===== src/rtl/mandel_scan_ctrl.sv =====
// -----------------------------------------------------------------------------
// mandel_scan_ctrl
//
// Raster scan controller for a Mandelbrot renderer. Walks a width x height
// pixel grid for FRAMES frames, presenting each pixel's position and complex
// coordinate c = cr + j*ci to an iteration engine over a valid/ready
// handshake. Pacing gaps are inserted before every line (LINE_WAIT cycles)
// and after every frame (FRAME_WAIT cycles), followed by a one-cycle CLEAR.
//
// Ports
//   sync_clk          sole clock, rising edge
//   rst               synchronous, active-high reset
//   start             run request, sampled only while idle
//   abort             terminate the current run (ignored while idle)
//   width, height     frame size in pixels (latched at start)
//   xstart, ystart    signed Q4.28 origin (latched at start)
//   xincr, yincr      signed Q4.28 per-pixel step (latched at start)
//   eng_valid         pixel request to the engine
//   eng_ready         engine accepts the current request
//   eng_x, eng_y      pixel position of the request
//   eng_cr, eng_ci    complex coordinate of the request
//   busy              a run is in progress
//   flush             pulse after an accepted pixel with x % FLUSH_EVERY == 0
//   frame_done        pulse after the last pixel of a frame is accepted
//   clear             high for the single CLEAR cycle after each frame gap
//   done              pulse when a run ends normally (or a zero-size start)
//
// Optional feature (macro MANDEL_SCAN_PERF_EN):
//   stall_cnt[31:0]   cycles with eng_valid && !eng_ready (saturating)
//   pix_cnt[31:0]     accepted pixels (saturating)
//   Both clear on rst and on a start that launches a run.
// -----------------------------------------------------------------------------
module mandel_scan_ctrl #(
  parameter int DIM_W       = 10,
  parameter int COORD_W     = 32,
  parameter int FRAMES      = 3,
  parameter int LINE_WAIT   = 10,
  parameter int FRAME_WAIT  = 200,
  parameter int FLUSH_EVERY = 10
) (
  input  logic               sync_clk,
  input  logic               rst,
  input  logic               start,
  input  logic               abort,
  input  logic [DIM_W-1:0]   width,
  input  logic [DIM_W-1:0]   height,
  input  logic [COORD_W-1:0] xstart,
  input  logic [COORD_W-1:0] ystart,
  input  logic [COORD_W-1:0] xincr,
  input  logic [COORD_W-1:0] yincr,
  output logic               eng_valid,
  input  logic               eng_ready,
  output logic [DIM_W-1:0]   eng_x,
  output logic [DIM_W-1:0]   eng_y,
  output logic [COORD_W-1:0] eng_cr,
  output logic [COORD_W-1:0] eng_ci,
  output logic               busy,
  output logic               flush,
  output logic               frame_done,
  output logic               clear,
  output logic               done
`ifdef MANDEL_SCAN_PERF_EN
  ,
  output logic [31:0]        stall_cnt,
  output logic [31:0]        pix_cnt
`endif
);

  localparam int WAIT_MAX = (LINE_WAIT > FRAME_WAIT) ? LINE_WAIT : FRAME_WAIT;
  localparam int WAIT_W   = (WAIT_MAX > 1) ? $clog2(WAIT_MAX) : 1;
  localparam int FL_W     = (FLUSH_EVERY > 1) ? $clog2(FLUSH_EVERY) : 1;

  // Wait counters count down to zero, so the load value is (cycles - 1).
  localparam logic [WAIT_W-1:0] LW_LOAD    = WAIT_W'((LINE_WAIT  > 0) ? LINE_WAIT  - 1 : 0);
  localparam logic [WAIT_W-1:0] FW_LOAD    = WAIT_W'((FRAME_WAIT > 0) ? FRAME_WAIT - 1 : 0);
  localparam logic [FL_W-1:0]   FL_LAST    = FL_W'(FLUSH_EVERY - 1);
  localparam logic [7:0]        FRAME_LOAD = 8'(FRAMES - 1);

  typedef enum logic [2:0] {
    S_IDLE,
    S_LINE_WAIT,
    S_ISSUE,
    S_FRAME_WAIT,
    S_CLEAR
  } state_t;

  state_t              state;
  logic [WAIT_W-1:0]   wait_cnt;
  logic [7:0]          frame_cnt;
  // Tracks eng_x modulo FLUSH_EVERY so no divider is needed.
  logic [FL_W-1:0]     fl_cnt;

  logic [DIM_W-1:0]    w_q, h_q;
  logic [COORD_W-1:0]  xs_q, ys_q, xi_q, yi_q;

  logic start_ok;
  logic accept;
  logic last_x;
  logic last_y;

  assign start_ok = (state == S_IDLE) && start && (width != '0) && (height != '0);
  // abort wins over a same-cycle handshake: that pixel is not accepted.
  assign accept   = (state == S_ISSUE) && eng_ready && !abort;
  assign last_x   = (eng_x == w_q - DIM_W'(1));
  assign last_y   = (eng_y == h_q - DIM_W'(1));

  // NOTE: all state here is updated with non-blocking assignments so every
  // register samples the pre-edge values of its peers, whatever the order of
  // the statements below.
  always_ff @(posedge sync_clk) begin
    if (rst) begin
      state      <= S_IDLE;
      wait_cnt   <= '0;
      frame_cnt  <= '0;
      fl_cnt     <= '0;
      w_q        <= '0;
      h_q        <= '0;
      xs_q       <= '0;
      ys_q       <= '0;
      xi_q       <= '0;
      yi_q       <= '0;
      eng_valid  <= 1'b0;
      eng_x      <= '0;
      eng_y      <= '0;
      eng_cr     <= '0;
      eng_ci     <= '0;
      busy       <= 1'b0;
      flush      <= 1'b0;
      frame_done <= 1'b0;
      clear      <= 1'b0;
      done       <= 1'b0;
    end else begin
      // Event outputs are single-cycle pulses unless re-asserted below.
      flush      <= 1'b0;
      frame_done <= 1'b0;
      clear      <= 1'b0;
      done       <= 1'b0;

      if (abort && (state != S_IDLE)) begin
        state     <= S_IDLE;
        eng_valid <= 1'b0;
        busy      <= 1'b0;
      end else begin
        case (state)
          S_IDLE: begin
            if (start_ok) begin
              w_q       <= width;
              h_q       <= height;
              xs_q      <= xstart;
              ys_q      <= ystart;
              xi_q      <= xincr;
              yi_q      <= yincr;
              frame_cnt <= FRAME_LOAD;
              eng_y     <= '0;
              eng_ci    <= ystart;
              busy      <= 1'b1;
              if (LINE_WAIT == 0) begin
                state     <= S_ISSUE;
                eng_valid <= 1'b1;
                eng_x     <= '0;
                eng_cr    <= xstart;
                fl_cnt    <= '0;
              end else begin
                state    <= S_LINE_WAIT;
                wait_cnt <= LW_LOAD;
              end
            end else if (start) begin
              // Zero-sized frame: nothing to scan, report completion at once.
              done <= 1'b1;
            end
          end

          S_LINE_WAIT: begin
            if (wait_cnt == '0) begin
              state     <= S_ISSUE;
              eng_valid <= 1'b1;
              eng_x     <= '0;
              eng_cr    <= xs_q;
              fl_cnt    <= '0;
            end else begin
              wait_cnt <= wait_cnt - WAIT_W'(1);
            end
          end

          S_ISSUE: begin
            if (accept) begin
              flush  <= (fl_cnt == '0);
              fl_cnt <= (fl_cnt == FL_LAST) ? '0 : fl_cnt + FL_W'(1);
              if (!last_x) begin
                eng_x  <= eng_x + DIM_W'(1);
                eng_cr <= eng_cr + xi_q;
              end else if (!last_y) begin
                eng_y  <= eng_y + DIM_W'(1);
                eng_ci <= eng_ci + yi_q;
                if (LINE_WAIT == 0) begin
                  eng_x  <= '0;
                  eng_cr <= xs_q;
                  fl_cnt <= '0;
                end else begin
                  state     <= S_LINE_WAIT;
                  wait_cnt  <= LW_LOAD;
                  eng_valid <= 1'b0;
                end
              end else begin
                frame_done <= 1'b1;
                eng_valid  <= 1'b0;
                if (FRAME_WAIT == 0) begin
                  state <= S_CLEAR;
                  clear <= 1'b1;
                end else begin
                  state    <= S_FRAME_WAIT;
                  wait_cnt <= FW_LOAD;
                end
              end
            end
          end

          S_FRAME_WAIT: begin
            if (wait_cnt == '0) begin
              state <= S_CLEAR;
              clear <= 1'b1;
            end else begin
              wait_cnt <= wait_cnt - WAIT_W'(1);
            end
          end

          S_CLEAR: begin
            if (frame_cnt == '0) begin
              state <= S_IDLE;
              busy  <= 1'b0;
              done  <= 1'b1;
            end else begin
              frame_cnt <= frame_cnt - 8'd1;
              eng_y     <= '0;
              eng_ci    <= ys_q;
              if (LINE_WAIT == 0) begin
                state     <= S_ISSUE;
                eng_valid <= 1'b1;
                eng_x     <= '0;
                eng_cr    <= xs_q;
                fl_cnt    <= '0;
              end else begin
                state    <= S_LINE_WAIT;
                wait_cnt <= LW_LOAD;
              end
            end
          end

          default: begin
            state     <= S_IDLE;
            eng_valid <= 1'b0;
            busy      <= 1'b0;
          end
        endcase
      end
    end
  end

`ifdef MANDEL_SCAN_PERF_EN
  always_ff @(posedge sync_clk) begin
    if (rst || start_ok) begin
      stall_cnt <= '0;
      pix_cnt   <= '0;
    end else begin
      if (eng_valid && !eng_ready && (stall_cnt != '1)) begin
        stall_cnt <= stall_cnt + 32'd1;
      end
      if (accept && (pix_cnt != '1)) begin
        pix_cnt <= pix_cnt + 32'd1;
      end
    end
  end
`endif

endmodule

===== config.mk =====
export PLATFORM = asap7
export DESIGN_NAME = mandel_scan_ctrl
export DESIGN_NICKNAME = d
export VERILOG_FILES = /design/src/rtl/mandel_scan_ctrl.sv
export SDC_FILE = /design/constraint.sdc
export NUM_CORES = 1
export LEC_CHECK = 0
export BUFFER_PORTS_ARGS = -buffer_cell BUFx2_ASAP7_75t_R
export CAP_MARGIN = 25
export CORE_ASPECT_RATIO = 2
export CORE_MARGIN = 1.5
export CORE_UTILIZATION = 50
export CORNER = TC
export CTS_BUF_LIST = BUFx4_ASAP7_75t_R BUFx8_ASAP7_75t_R BUFx16f_ASAP7_75t_R
export CTS_CLUSTER_DIAMETER = 15
export DETAILED_ROUTE_END_ITERATION = 16
export GPL_ROUTABILITY_DRIVEN = 0
export GPL_TIMING_DRIVEN = 0
export HOLD_SLACK_MARGIN = 8.0
export PLACE_DENSITY = 0.74
export SETUP_SLACK_MARGIN = 20.0
export SYNTH_ARGS = -nofsm -noshare
export SYNTH_HDL_FRONTEND = slang
export SYNTH_SLANG_ARGS = --single-unit

===== constraint.sdc =====
# times in ps, capacitances in fF
create_clock -name sync_clk -period 430 [get_ports sync_clk]
set_clock_uncertainty 20 [all_clocks]
set_input_delay 21.5 -clock sync_clk [delete_from_list [all_inputs] [get_ports sync_clk]]
set_output_delay 21.5 -clock sync_clk [all_outputs]
set_load 2 [all_outputs]

==> results of run 1 <==
## cell families (layout without fill, tap and decap cells)
family,after synthesis,in the layout
AOI/OAI and AO/OA,637,637
and+or+nand+nor,637,637
buffers and inverters,346,1256
DFF,261,261
xor gates and xnor gates,146,146
adders and majority gates,53,53
## power groups by stage
stage	Combinational (W)	Clock [W]	Sequential [W]
after CTS	0.00258	0.000550	0.00119
after floorplan	0.00190	0	0.00120
after global routing	0.00273	0.000569	0.00120
after global placement	0.00226	0	0.00122
after detailed placement	0.00228	0	0.00122
final	0.00265	0.000554	0.00119
## what timing repair did
action,4_1_cts,5_1_grt
endpoints found under the setup margin,94,148
cloned,2,0
endpoints found under the hold margin,198,76
pin swaps,21,10
hold buffers,525,76
setup buffers,36,4
gates resized for setup,33,15
## worst max path at each step
| stage | end | slack [ps] | start |
|---|---|---|---|
| after floorplan | eng_ci[28]$_SDFFE_PP0P_ | -3 | yi_q[0]$_SDFFE_PP0P_ |
| after global placement | eng_ci[26]$_SDFFE_PP0P_ | -49 | w_q[2]$_SDFFE_PP0P_ |
| after detailed placement | eng_ci[29]$_SDFFE_PP0P_ | -52 | w_q[2]$_SDFFE_PP0P_ |
| after CTS | eng_ci[29]$_SDFFE_PP0P_ | -36 | w_q[1]$_SDFFE_PP0P_ |
| after global routing | eng_ci[26]$_SDFFE_PP0P_ | -42 | w_q[1]$_SDFFE_PP0P_ |
| final | eng_cr[7]$_SDFFE_PP0P_ | -41 | w_q[1]$_SDFFE_PP0P_ |
## flip-flops by register name, indices dropped and copies added (netlist names), 3 cells and up
| signal | flops |
|---|---|
| eng_ci | 32 |
| fl_cnt | 4 |
| w_q | 10 |
| yi_q | 32 |
| state | 3 |
| ys_q | 32 |
| eng_y | 10 |
| xi_q | 32 |
| frame_cnt | 8 |
| wait_cnt | 8 |
| eng_x | 10 |
| xs_q | 32 |
| eng_cr | 32 |
| h_q | 10 |
## Yosys cell counts (2+ instances only)
library cell	n	share of area (%)
OAI21x1	35	1.6
OA222x2	2	0.13
XOR2x2	79	4.9
AOI22x1	23	1.3
INVx2	2	0.045
OA22x2	3	0.17
OR2x2	53	1.8
AO31x2	2	0.18
BUFx3	5	0.17
AND2x2	92	3.1
BUFx2	151	4.2
AOI211x1	31	2.1
AND3x1	47	1.6
NOR2x1	56	1.9
OR3x1	60	2.0
OA211x2	218	9.8
NAND3x1	8	0.49
FAx1	2	0.16
AO21x1	158	5.3
OAI22x1	15	0.84
DFFHQNx1	261	29
OA21x2	60	2.4
AO211x2	3	0.27
NAND2x1	211	7.1
AOI221x1	3	0.24
AND5x1	8	0.36
AO221x1	21	1.2
AO32x1	7	0.31
INVx1	187	3.1
AND5x2	3	0.34
XNOR2x2	66	4.1
MAJx2	51	2.6
OR5x1	11	0.49
AOI21x1	34	1.5
OA33x2	2	0.11
AO22x1	8	0.40
OA31x2	10	0.84
NOR3x1	7	0.43
AND4x2	2	0.090
OR4x1	40	1.6
AND4x1	39	1.5
## cell type report
cell class	instances	area share [%]
Multi-Input combinational cell	1473	48.4
Sequential cell	261	22.4
Timing Repair Buffer	885	19.3
Buffer	157	3.73
Inverter	189	2.45
Tap cell	238	2.04
Clock buffer	20	1.63
Clock inverter	5	0.141
## per-stage QoR
| step | utilization [%] | hold WS (ps) | cells |
|---|---|---|---|
| after floorplan | - | 20.9 | 2080 |
| after global placement | 55.2 | 37.2 | 2560 |
| after detailed placement | 55.2 | 37.3 | 2560 |
| after CTS | 64.7 | -4.09 | 3148 |
| after global routing | 65.9 | 11.4 | 3228 |
| final | 65.9 | 12.7 | 3228 |
## layer usage
layer	vias up	GRT usage (%)	routed length, um
M6	0	0	0
M7	-	0	0
M2	13100	26.6	2520
M5	0	4.53	392
M3	1715	33.9	4690
M4	252	2.33	811
M1	9128	-	-
## worst reg2reg max path: stages, from the launching register on
cell and delay, ps:
DFFHQNx1 74, AND5x2 51, BUFx3 23, XNOR2x2 33, OA211x2 36, NAND2x2 18, NOR2x1 38, AO21x1 32
BUFx3 28, BUFx4f 37, AO21x1 39, OA211x2 36
==> impl_table.tex, run 1 <==
\begin{tabular}{lr}
\hline
Metric & Value \\
\hline
\multicolumn{2}{l}{\textbf{Global route}} \\
\quad Total congestion overflow after global routing & 0 \\
\quad GRT Overall Usage & 14.1\% \\
\quad First-pass GRT wire length & $\sim$12 mm \\
\quad Vias in the first global route & $\sim$23,000 \\
\quad Maximum number of pins on one net before global-route repair & 27 \\
\multicolumn{2}{l}{\textbf{Synth}} \\
\quad Async set-reset flop share out of synthesis & 0\% \\
\quad Dominant combinational cell family by area after synthesis & compound AO/OA/AOI/OAI gates \\
\quad Mapped Cells & 2,080 \\
\quad Xor-xnor portion of the synthesized cell area & 8.99\% \\
\quad Arithmetic-cell share of the synthesized area counting full adders, half adders and majority gates & under 10\% \\
\quad Post-synthesis simple-gate area fraction & 22.7\% \\
\quad Netlist area before placement & about 260 um2 \\
\quad Net count of the mapped netlist & 2,235 \\
\quad Average footprint of a synthesized cell & approximately 0.13 um2 \\
\quad Flops \& latches, synth & 261 \\
\quad Library cells used by synthesis & 45 \\
\quad Compound-cell area share of the yosys netlist & 28.7\% \\
\quad Fraction of the yosys area taken by sequential cells & 29.2\% \\
\quad Main flop type after synthesis & DFFHQNx1 \\
\quad Number of synthesis warnings & 1 \\
\multicolumn{2}{l}{\textbf{Pwr}} \\
\quad Leakage power total & approximately 320 nW \\
\quad Proportion of total power due to net switching & 40.1\% \\
\quad Power density of the placed cells & 12,900 nW/um2 \\
\quad Share of power burned in the clock network & 12.6\% \\
\quad Portion of total power attributed to sequential cells & between 20\% and 30\% \\
\quad Sw power & about 0.0018 W \\
\quad Internal power summed over all cells & 0.00263 W \\
\quad Combinational fraction of design power & 60.3\% \\
\quad Post-layout power & 0.00439 W \\
\quad Worst ir drop on vdd & 0.00804 V \\
\multicolumn{2}{l}{\textbf{Finish}} \\
\quad Final instance area & 341 um2 \\
\quad Area Growth Syn to Fin & 30.8\% \\
\quad Most common cell after layout, fill and taps aside & BUFx2 \\
\quad Total Nets Final & 3,137 \\
\quad Multi-input combinational cell area & 165 um2 \\
\quad Number of inserted filler cells in the final layout & about 2,600 \\
\quad Register Area & roughly 76 um2 \\
\quad Commonest non-fill, non-tap cells in the layout & 974 x BUFx2, 258 x DFFHQNx1, 218 x OA211x2 \\
\quad Antenna Cells & 0 \\
\quad Share of cells above drive strength 1 & 57.9\% \\
\multicolumn{2}{l}{\textbf{Clock network}} \\
\quad Later-pin clock latency in the skew report & 87 ps \\
\quad TritonCTS clock tree & done \\
\quad CTS root buf & BUFx8 \\
\quad Register clock-pin slew on the reported worst setup and hold paths & 19 ps \\
\quad Deepest level of the CTS H-tree & 1 \\
\quad Number of buffers created by CTS & 15 \\
\quad Max clock buf depth & 3 \\
\quad CTS Sinks & 261 \\
\multicolumn{2}{l}{\textbf{Hold path}} \\
\quad Number of cells on the worst hold path & 6 \\
\quad Hold endpoint & h\_q[6]\$\_SDFFE\_PP0P\_ \\
\quad Origin of the worst min-delay path & height[6] \\
\quad Type of the tightest min-delay check & primary input to flip-flop \\
\multicolumn{2}{l}{\textbf{Route}} \\
\quad Count of vias placed by the detailed router & approximately 24,000 \\
\quad Antenna Nets Post-Route & 0 \\
\quad Count of routing violations after the opening detailed-route iteration & a little over 500 \\
\quad Post-detailed-route DRC marker count & 0 \\
\quad First-pass DRT Iterations & 4 \\
\quad Ratio of routed vias to standard cells & 7.49 \\
\quad Final Routed Wirelength & 8.42 mm \\
\quad Mean routed wirelength per cell & $\sim$2.6 um \\
\multicolumn{2}{l}{\textbf{Setup path}} \\
\quad Worst Path Class, Setup & flip-flop to flip-flop \\
\quad Register-to-register setup slack & -41 ps \\
\quad Worst path arrival time & 529 ps \\
\quad Type of element capturing the critical path & flip-flop \\
\quad Reg-to-reg endpoint & eng\_cr[7]\$\_SDFFE\_PP0P\_ \\
\quad Stage delay of the slowest cell on the critical path & 74 ps \\
\quad Crit-path leading delay family & compound AO/OA/AOI/OAI gates \\
\quad Worst EP required & 487 ps \\
\quad Launch point of the worst reg-to-reg path & w\_q[1]\$\_SDFFE\_PP0P\_ \\
\quad Cell at the slowest stage of the critical path & DFFHQNx1 \\
\quad Critical Path Fanout Max & 10 \\
\quad Worst-path cell chain & AND5x2, BUFx3, XNOR2x2, OA211x2, NAND2x2, NOR2x1, AO21x1, BUFx3, BUFx4f, AO21x1, OA211x2 \\
\quad Stages on the worst setup path & 11 \\
\quad Kind of start point of the critical path & flip-flop \\
\quad Worst path buffer plus inverter count & 3 \\
\quad Worst Reg-to-Reg Cells & 11 \\
\multicolumn{2}{l}{\textbf{Timing}} \\
\quad Least setup slack across all paths after layout & -41.4 ps \\
\quad Timing-limited maximum frequency & 2120 MHz \\
\quad RSZ-0062 raised after global routing & yes \\
\quad Relative slew margins & 71.7\% \\
\quad Total of endpoints with negative setup slack in the final report & 86 \\
\quad Final hold violations & 0 \\
\quad Worst-Margin Slew & about 90 ps \\
\quad Final total negative setup slack & -1953 ps \\
\quad Count of pins over their slew limit & 0 \\
\quad Clock period minus final worst setup slack & 471 ps \\
\quad Final worst-path cycle share & 110\% \\
\multicolumn{2}{l}{\textbf{Place}} \\
\quad Number of input and output port buffers inserted & 242 \\
\quad Worst slack, placed & -52.4 ps \\
\quad Post-detailed-placement half-perimeter wirelength & 6.13 mm \\
\quad Post-placement cell area & 285 um2 \\
\multicolumn{2}{l}{\textbf{Die}} \\
\quad DIE HEIGHT & 35.3 um \\
\quad Initial standard-cell utilization of the core & around half \\
\quad Total die area & 675 um2 \\
\quad Core box area & 517 um2 \\
\quad Count of boundary I/O pins & about 240 \\
\quad Row Count & 119 \\
\quad X dimension of the die & 19.1 um \\
\multicolumn{2}{l}{\textbf{Run}} \\
\quad Maximum Capacitance Violations & 0 \\
\multicolumn{2}{l}{\textbf{Status}} \\
\quad Result of the run & finished, violations left \\
\quad Violated checks & setup timing \\
\hline
\end{tabular}
No activity file was read; power rests on OpenSTA's default activity.
==> inputs of run 2 (changes only) <==
--- a/config.mk
+++ b/config.mk
@@ -15,7 +15,7 @@
 export CTS_CLUSTER_DIAMETER = 15
 export DETAILED_ROUTE_END_ITERATION = 16
 export GPL_ROUTABILITY_DRIVEN = 0
-export GPL_TIMING_DRIVEN = 0
+export GPL_TIMING_DRIVEN = 1
 export HOLD_SLACK_MARGIN = 8.0
 export PLACE_DENSITY = 0.74
 export SETUP_SLACK_MARGIN = 20.0
==> run 2 against run 1 <==
Net effect:
- the run still ends with setup timing unresolved
- largest cell class unchanged
- non-clock buffer count fell by 15
- final area up 0.93%
- register-to-register slack improved by 14 ps
- core utilization is 0.61 points higher
- sequential share of layout area is 0.21 points lower
- critical path depth fell by 1
==> impl_table.tex, run 2 (synthesis results as in run 1) <==
\begin{tabular}{lr}
\hline
Metric & Value \\
\hline
\multicolumn{2}{l}{\textbf{Finish}} \\
\quad Antenna Cells & 0 (unchanged) \\
\quad Most common cell after layout, fill and taps aside & BUFx2 \\
\quad Commonest non-fill, non-tap cells in the layout & 856 x BUFx2, 259 x DFFHQNx1, 218 x OA211x2 \\
\quad Total Nets Final & 3,124 (-0.41\%) \\
\quad Area Growth Syn to Fin & 32.0\% \\
\quad Final cell count without fillers & 3,216 (-0.37\%) \\
\quad Share of cells above drive strength 1 & 58.0\% (+0.099 points) \\
\multicolumn{2}{l}{\textbf{Setup path}} \\
\quad Cell at the slowest stage of the critical path & DFFHQNx1 \\
\quad Crit-path leading delay family & compound AO/OA/AOI/OAI gates \\
\quad Worst Path Class, Setup & flip-flop to flip-flop \\
\quad Worst path buffer plus inverter count & 1 (-2) \\
\quad Cell repeated most along the worst path & AO221x1 \\
\quad Critical Path Fanout Max & 9 (-1) \\
\quad Worst EP required & 486 ps (-2 ps) \\
\quad Type of element capturing the critical path & flip-flop \\
\quad Worst-path cell chain & AND5x2, NOR3x1, OA33x2, AO221x1, OA31x2, OR4x1, BUFx6f, AO221x1, AO21x1, OA211x2 \\
\quad Stage delay of the slowest cell on the critical path & 66 ps (-8 ps) \\
\quad Worst path arrival time & 513 ps (-16 ps) \\
\quad Kind of start point of the critical path & flip-flop \\
\multicolumn{2}{l}{\textbf{Clock network}} \\
\quad Register clock-pin slew on the reported worst setup and hold paths & 21 ps (+2 ps) \\
\quad TritonCTS clock tree & done \\
\quad Number of buffers created by CTS & 15 (unchanged) \\
\quad Deepest level of the CTS H-tree & 1 (unchanged) \\
\quad Max clock buf depth & 3 (unchanged) \\
\quad Later-pin clock latency in the skew report & 89 ps (+3 ps) \\
\quad CTS root buf & BUFx8 \\
\quad CTS Sinks & 261 (unchanged) \\
\multicolumn{2}{l}{\textbf{Global route}} \\
\quad Total congestion overflow after global routing & 0 (unchanged) \\
\quad Vias in the first global route & 22,000 (-2.9\%) \\
\quad GRT Overall Usage & 12.6\% (-1.5 points) \\
\quad Maximum number of pins on one net before global-route repair & 72 (+170\%) \\
\quad First-pass GRT wire length & 11.2 mm (-7.8\%) \\
\multicolumn{2}{l}{\textbf{Place}} \\
\quad Number of input and output port buffers inserted & 242 (unchanged) \\
\quad Cell count after placement & 2,533 (-1.1\%) \\
\quad Post-detailed-placement half-perimeter wirelength & 4.99 mm (-19\%) \\
\multicolumn{2}{l}{\textbf{Pwr}} \\
\quad Post-layout power & 0.00441 W (+0.40\%) \\
\quad Sw power & 0.00173 W (-1.9\%) \\
\quad Combinational fraction of design power & 60.2\% (about the same) \\
\quad Leakage power total & 329 nW (+3.8\%) \\
\quad Proportion of total power due to net switching & 39.1\% (-0.93 points) \\
\quad Share of power burned in the clock network & 12.2\% (-0.4 points) \\
\quad Power density of the placed cells & 12,800 nW/um2 (-0.52\%) \\
\quad Worst ir drop on vdd & 0.00910 V (+13\%) \\
\quad Internal power summed over all cells & 0.00268 W (+2.0\%) \\
\quad Portion of total power attributed to sequential cells & 27.6\% (+0.5 points) \\
\multicolumn{2}{l}{\textbf{Timing}} \\
\quad Timing-limited maximum frequency & 2190 MHz (+3.0\%) \\
\quad Worst-Margin Slew & 219 ps (+129 ps) \\
\quad Final worst-path cycle share & 106\% (-3.2 points) \\
\quad Least setup slack across all paths after layout & -27.5 ps (+13.9 ps) \\
\quad Clock period minus final worst setup slack & 458 ps (-13.9 ps) \\
\quad WHS & 11.2 ps (-1.53 ps) \\
\quad Relative slew margins & 31.4\% (-40 points) \\
\quad Count of pins over their slew limit & 0 (unchanged) \\
\quad Final hold violations & 0 (unchanged) \\
\quad Total of endpoints with negative setup slack in the final report & 64 (-26\%) \\
\quad RSZ-0062 raised after global routing & yes \\
\multicolumn{2}{l}{\textbf{Die}} \\
\quad Core box area & 517 um2 (unchanged) \\
\quad X dimension of the die & 19.1 um (unchanged) \\
\quad Count of boundary I/O pins & 243 (unchanged) \\
\quad Total die area & 675 um2 (unchanged) \\
\quad Initial standard-cell utilization of the core & 50.4\% (unchanged) \\
\quad DIE HEIGHT & 35.3 um (unchanged) \\
\quad Row Count & 119 (unchanged) \\
\multicolumn{2}{l}{\textbf{Route}} \\
\quad Final Routed Wirelength & 7.63 mm (-9.3\%) \\
\quad Ratio of routed vias to standard cells & 7.40 (-1.2\%) \\
\quad Post-detailed-route DRC marker count & 0 (unchanged) \\
\quad Count of routing violations after the opening detailed-route iteration & 469 (-8.0\%) \\
\quad First-pass DRT Iterations & 4 (unchanged) \\
\quad Antenna Nets Post-Route & 0 (unchanged) \\
\quad Count of vias placed by the detailed router & 23,800 (-1.6\%) \\
\quad Mean routed wirelength per cell & 2.37 um (-9.0\%) \\
\multicolumn{2}{l}{\textbf{Run}} \\
\quad Maximum Capacitance Violations & 0 (unchanged) \\
\multicolumn{2}{l}{\textbf{Hold path}} \\
\quad Type of the tightest min-delay check & primary input to flip-flop \\
\multicolumn{2}{l}{\textbf{Status}} \\
\quad Result of the run & finished, violations left \\
\quad Violated checks & setup timing \\
\hline
\end{tabular}
## run 2: final cells by class
class | count | area [um2]
Sequential cell | 261 | 76.1
Clock buffer | 21 | 5.35
Fill cell | 2355 | 173
Clock inverter | 5 | 0.496
Inverter | 189 | 8.40
Timing Repair Buffer | 1027 | 81.0
Multi-Input combinational cell | 1475 | 166
Tap cell | 238 | 6.94
## run 2: worst paths after layout
check | startpoint | end | slack, ps | cells after the start
worst min register to register | eng_ci[8]$_SDFFE_PP0P_ | eng_ci[8]$_SDFFE_PP0P_ | 49 | 1
worst max-delay path | w_q[3]$_SDFFE_PP0P_ | eng_ci[18]$_SDFFE_PP0P_ | -28 | 10
worst min-delay path | abort | fl_cnt[0]$_SDFFE_PP0P_ | 11 | 6
worst max register to register | w_q[3]$_SDFFE_PP0P_ | eng_ci[18]$_SDFFE_PP0P_ | -28 | 10
## run 2: worst min-delay path, delay by kind of cell
family / cells / cell delay (ps)
and+or+nand+nor: 2 / 23
AOI/OAI and AO/OA: 1 / 32
buffers and inverters: 3 / 57
## run 2: timing repair
item                                    CTS  global route
endpoints found under the setup margin   70            92
cloned                                    6             1
setup buffers                            20            16
hold buffers                            518            97
pin swaps                                50            19
resized for setup                        38            23
endpoints found under the hold margin   207            97
## run 2: power by group through the flow
| stage | clock (W) | sequential, W | combinational (W) |
|---|---|---|---|
| floorplan | 0 | 0.00120 | 0.00190 |
| global placement | 0 | 0.00124 | 0.00222 |
| detailed placement | 0 | 0.00124 | 0.00224 |
| CTS | 0.000537 | 0.00122 | 0.00252 |
| global route | 0.000556 | 0.00123 | 0.00275 |
| finish | 0.000537 | 0.00122 | 0.00265 |
## run 2: through the flow
stage / utilization [%] / instance area [um2] / worst slack (ps) / TNS [ps]
finish: 66.5 / 344 / -27.5 / -885
global route: 66.5 / 344 / -32.6 / -1408
CTS: 64.6 / 334 / -23.0 / -480
detailed placement: 55.4 / 286 / -21.3 / -246
global placement: 55.4 / 286 / -18.8 / -174
floorplan: - / 261 / -3.37 / -4.13
## run 2: layer usage
metal / GRT usage [%] / up-vias / wire length (um)
M7: 0 / - / 0
M6: 0 / 2 / 0
M5: 3.17 / 2 / 308
M4: 2.30 / 243 / 715
M3: 30.7 / 1549 / 4340
M2: 23.8 / 12900 / 2270
M1: - / 9107 / -
==> inputs of run 3 (changes only) <==
--- a/config.mk
+++ b/config.mk
@@ -5,7 +5,7 @@
 export SDC_FILE = /design/constraint.sdc
 export NUM_CORES = 1
 export LEC_CHECK = 0
-export BUFFER_PORTS_ARGS = -buffer_cell BUFx2_ASAP7_75t_R
+export BUFFER_PORTS_ARGS = -buffer_cell BUFx3_ASAP7_75t_R
 export CAP_MARGIN = 25
 export CORE_ASPECT_RATIO = 2
 export CORE_MARGIN = 1.5
==> run 3 against run 2 <==
Net effect:
- the flow still finishes with violations (setup timing)
- first-iteration DRC count up 15%
- power grew 0.80%
- combinational power increased by 2%
- die area unchanged
- core utilization rose by 1.2 points
- sequential power hardly changed
- fmax up 0.48%
- clock power down 0.9%
- sequential share of layout area down 0.39 points
- flip-flop and latch count unchanged
- cell count grew 0.87%
- via count rose by 0.69%
==> impl_table.tex, run 3 (synthesis results as in run 1) <==
\begin{tabular}{lr}
\hline
Metric & Value \\
\hline
\multicolumn{2}{l}{\textbf{Clock network}} \\
\quad Number of buffers created by CTS & 15 (unchanged) \\
\quad TritonCTS clock tree & done \\
\quad Max clock buf depth & 3 (unchanged) \\
\quad Deepest level of the CTS H-tree & 1 (unchanged) \\
\quad Register clock-pin slew on the reported worst setup and hold paths & 19 ps (about the same) \\
\quad CTS root buf & BUFx8 \\
\quad CTS Sinks & 261 (unchanged) \\
\quad Later-pin clock latency in the skew report & 88 ps (about the same) \\
\multicolumn{2}{l}{\textbf{Global route}} \\
\quad Maximum number of pins on one net before global-route repair & 116 (+61\%) \\
\quad M2 track utilization from global routing & 23.9\% (+0.10 points) \\
\quad Total congestion overflow after global routing & 0 (unchanged) \\
\quad Vias in the first global route & 22,400 (+1.8\%) \\
\quad First-pass GRT wire length & 11.2 mm (about the same) \\
\quad Gr busiest metal & M3 \\
\quad M3 Usage GRT & 30.8\% (+0.052 points) \\
\quad M4 demand-to-capacity share in global routing & 2.27\% (-0.035 points) \\
\quad GRT Overall Usage & 12.6\% (about the same) \\
\multicolumn{2}{l}{\textbf{Route}} \\
\quad Count of vias placed by the detailed router & 24,000 (+0.69\%) \\
\quad Ratio of routed vias to standard cells & 7.39 (-0.18\%) \\
\quad Count of routing violations after the opening detailed-route iteration & 538 (+15\%) \\
\quad Mean routed wirelength per cell & 2.39 um (+0.64\%) \\
\quad Final Routed Wirelength & 7.75 mm (+1.5\%) \\
\quad First-pass DRT Iterations & 4 (unchanged) \\
\quad Post-detailed-route DRC marker count & 0 (unchanged) \\
\quad Antenna Nets Post-Route & 0 (unchanged) \\
\multicolumn{2}{l}{\textbf{Setup path}} \\
\quad Kind of start point of the critical path & flip-flop \\
\quad Worst path arrival time & 507 ps (-7 ps) \\
\quad Worst-path cell chain & AND5x2, NOR3x1, OA33x2, AO221x1, OA31x2, OR4x1, BUFx6f, BUFx12f, BUFx12f, OR4x1, AOI21x1 \\
\quad Worst EP required & 481 ps (-4 ps) \\
\quad Worst path buffer plus inverter count & 3 (+2) \\
\quad Stage delay of the slowest cell on the critical path & 63 ps (-3 ps) \\
\quad Type of element capturing the critical path & flip-flop \\
\quad Cell at the slowest stage of the critical path & DFFHQNx1 \\
\quad Crit-path leading delay family & simple AND/OR/NAND/NOR gates \\
\quad Critical Path Fanout Max & 8 (-1) \\
\quad Worst Path Class, Setup & flip-flop to flip-flop \\
\multicolumn{2}{l}{\textbf{Place}} \\
\quad Worst slack, placed & -17.0 ps (+4.33 ps) \\
\quad Post-placement cell area & 290 um2 (+1.3\%) \\
\quad Post-detailed-placement half-perimeter wirelength & 4.90 mm (-1.8\%) \\
\quad Number of input and output port buffers inserted & 242 (unchanged) \\
\multicolumn{2}{l}{\textbf{Finish}} \\
\quad Share of cells above drive strength 1 & 58.3\% (+0.32 points) \\
\quad Multi-input combinational cell area & 165 um2 (-0.13\%) \\
\quad Total Nets Final & 3,152 (+0.90\%) \\
\quad Antenna Cells & 0 (unchanged) \\
\quad Final instance area & 350 um2 (+1.8\%) \\
\quad Commonest non-fill, non-tap cells in the layout & 633 x BUFx2, 379 x BUFx3, 260 x DFFHQNx1 \\
\quad Register Area & 76.1 um2 (about the same) \\
\quad Number of inserted filler cells in the final layout & 2,293 (-2.6\%) \\
\quad Most common cell after layout, fill and taps aside & BUFx2 \\
\quad Final Util & 67.7\% (+1.2 points) \\
\quad Area Growth Syn to Fin & 34.3\% \\
\multicolumn{2}{l}{\textbf{Timing}} \\
\quad Clock period minus final worst setup slack & 455 ps (-2.18 ps) \\
\quad Least setup slack across all paths after layout & -25.3 ps (+2.18 ps) \\
\quad Final worst-path cycle share & 106\% (-0.51 points) \\
\quad Count of pins over their slew limit & 0 (unchanged) \\
\quad Relative slew margins & 24.6\% (-6.9 points) \\
\quad Total of endpoints with negative setup slack in the final report & 53 (-17\%) \\
\quad Final hold violations & 0 (unchanged) \\
\quad RSZ-0062 raised after global routing & yes \\
\quad Timing-limited maximum frequency & 2200 MHz (+0.48\%) \\
\quad Worst-Margin Slew & 241 ps (+22.0 ps) \\
\multicolumn{2}{l}{\textbf{Die}} \\
\quad Count of boundary I/O pins & 243 (unchanged) \\
\quad X dimension of the die & 19.1 um (unchanged) \\
\quad Row Count & 119 (unchanged) \\
\quad Initial standard-cell utilization of the core & 50.4\% (unchanged) \\
\quad DIE HEIGHT & 35.3 um (unchanged) \\
\quad Total die area & 675 um2 (unchanged) \\
\quad Core box area & 517 um2 (unchanged) \\
\multicolumn{2}{l}{\textbf{Status}} \\
\quad Violated checks & setup timing \\
\quad Result of the run & finished, violations left \\
\multicolumn{2}{l}{\textbf{Run}} \\
\quad Maximum Capacitance Violations & 0 (unchanged) \\
\multicolumn{2}{l}{\textbf{Hold path}} \\
\quad Type of the tightest min-delay check & primary input to flip-flop \\
\multicolumn{2}{l}{\textbf{Pwr}} \\
\quad Power density of the placed cells & 12,700 nW/um2 (-0.94\%) \\
\quad Worst ir drop on vdd & 0.00799 V (-12\%) \\
\quad Leakage power total & 344 nW (+4.6\%) \\
\quad Post-layout power & 0.00445 W (+0.80\%) \\
\hline
\end{tabular}
==> run 3: where the power goes <==
part	leakage (nW)	switching, W	internal (W)
registers	58.6	0.000191	0.00103
logic	277	0.00127	0.00142
clock network	8.76	0.000272	0.000260
total	344	0.00173	0.00271
==> run 3: metrics by stage <==
stage               hold slack (ps)  TNS, ps  std cells
global route                   8.25     -929       3244
floorplan                      20.9    -4.13       2080
CTS                           -9.36     -251       3102
finish                         11.4     -584       3244
detailed placement             36.0     -209       2532
global placement               35.8     -104       2532
==> run 3: final timing paths <==
path | start | endpoint | slack, ps | cells after the start
worst max register to register | w_q[2]$_SDFFE_PP0P_ | eng_y[1]$_SDFFE_PP0P_ | -25 | 11
worst min-delay path | yincr[23] | yi_q[23]$_SDFFE_PP0P_ | 11 | 6
worst max-delay path | w_q[2]$_SDFFE_PP0P_ | eng_y[1]$_SDFFE_PP0P_ | -25 | 11
worst min register to register | eng_cr[1]$_SDFFE_PP0P_ | eng_cr[1]$_SDFFE_PP0P_ | 49 | 1
==> run 3: layout make-up <==
cell class / instances / share of cell area, %
Clock inverter: 7 / 0.188
Clock buffer: 19 / 1.47
Sequential cell: 261 / 21.8
Inverter: 189 / 2.40
Tap cell: 238 / 1.98
Multi-Input combinational cell: 1474 / 47.2
Timing Repair Buffer: 1056 / 25.0
==> run 3: layer usage <==
layer	routed length [um]	vias up
M1	-	9161
M2	2300	12900
M3	4370	1637
M4	753	241
M5	321	2
M6	0	2
M7	2	-
==> run 3: what timing repair did <==
action / CTS / global route
endpoints found under the setup margin: 75 / 87
endpoints found under the hold margin: 209 / 106
cloned: 5 / 5
hold buffers: 518 / 115
pin swaps: 21 / 46
gates resized for setup: 34 / 31
setup buffers: 21 / 22
==> run 3: worst min-delay path: stages <==
cell and delay [ps]:
BUFx2 15, BUFx2 17, BUFx3 16, BUFx2 17, OA211x2 29, BUFx2 18
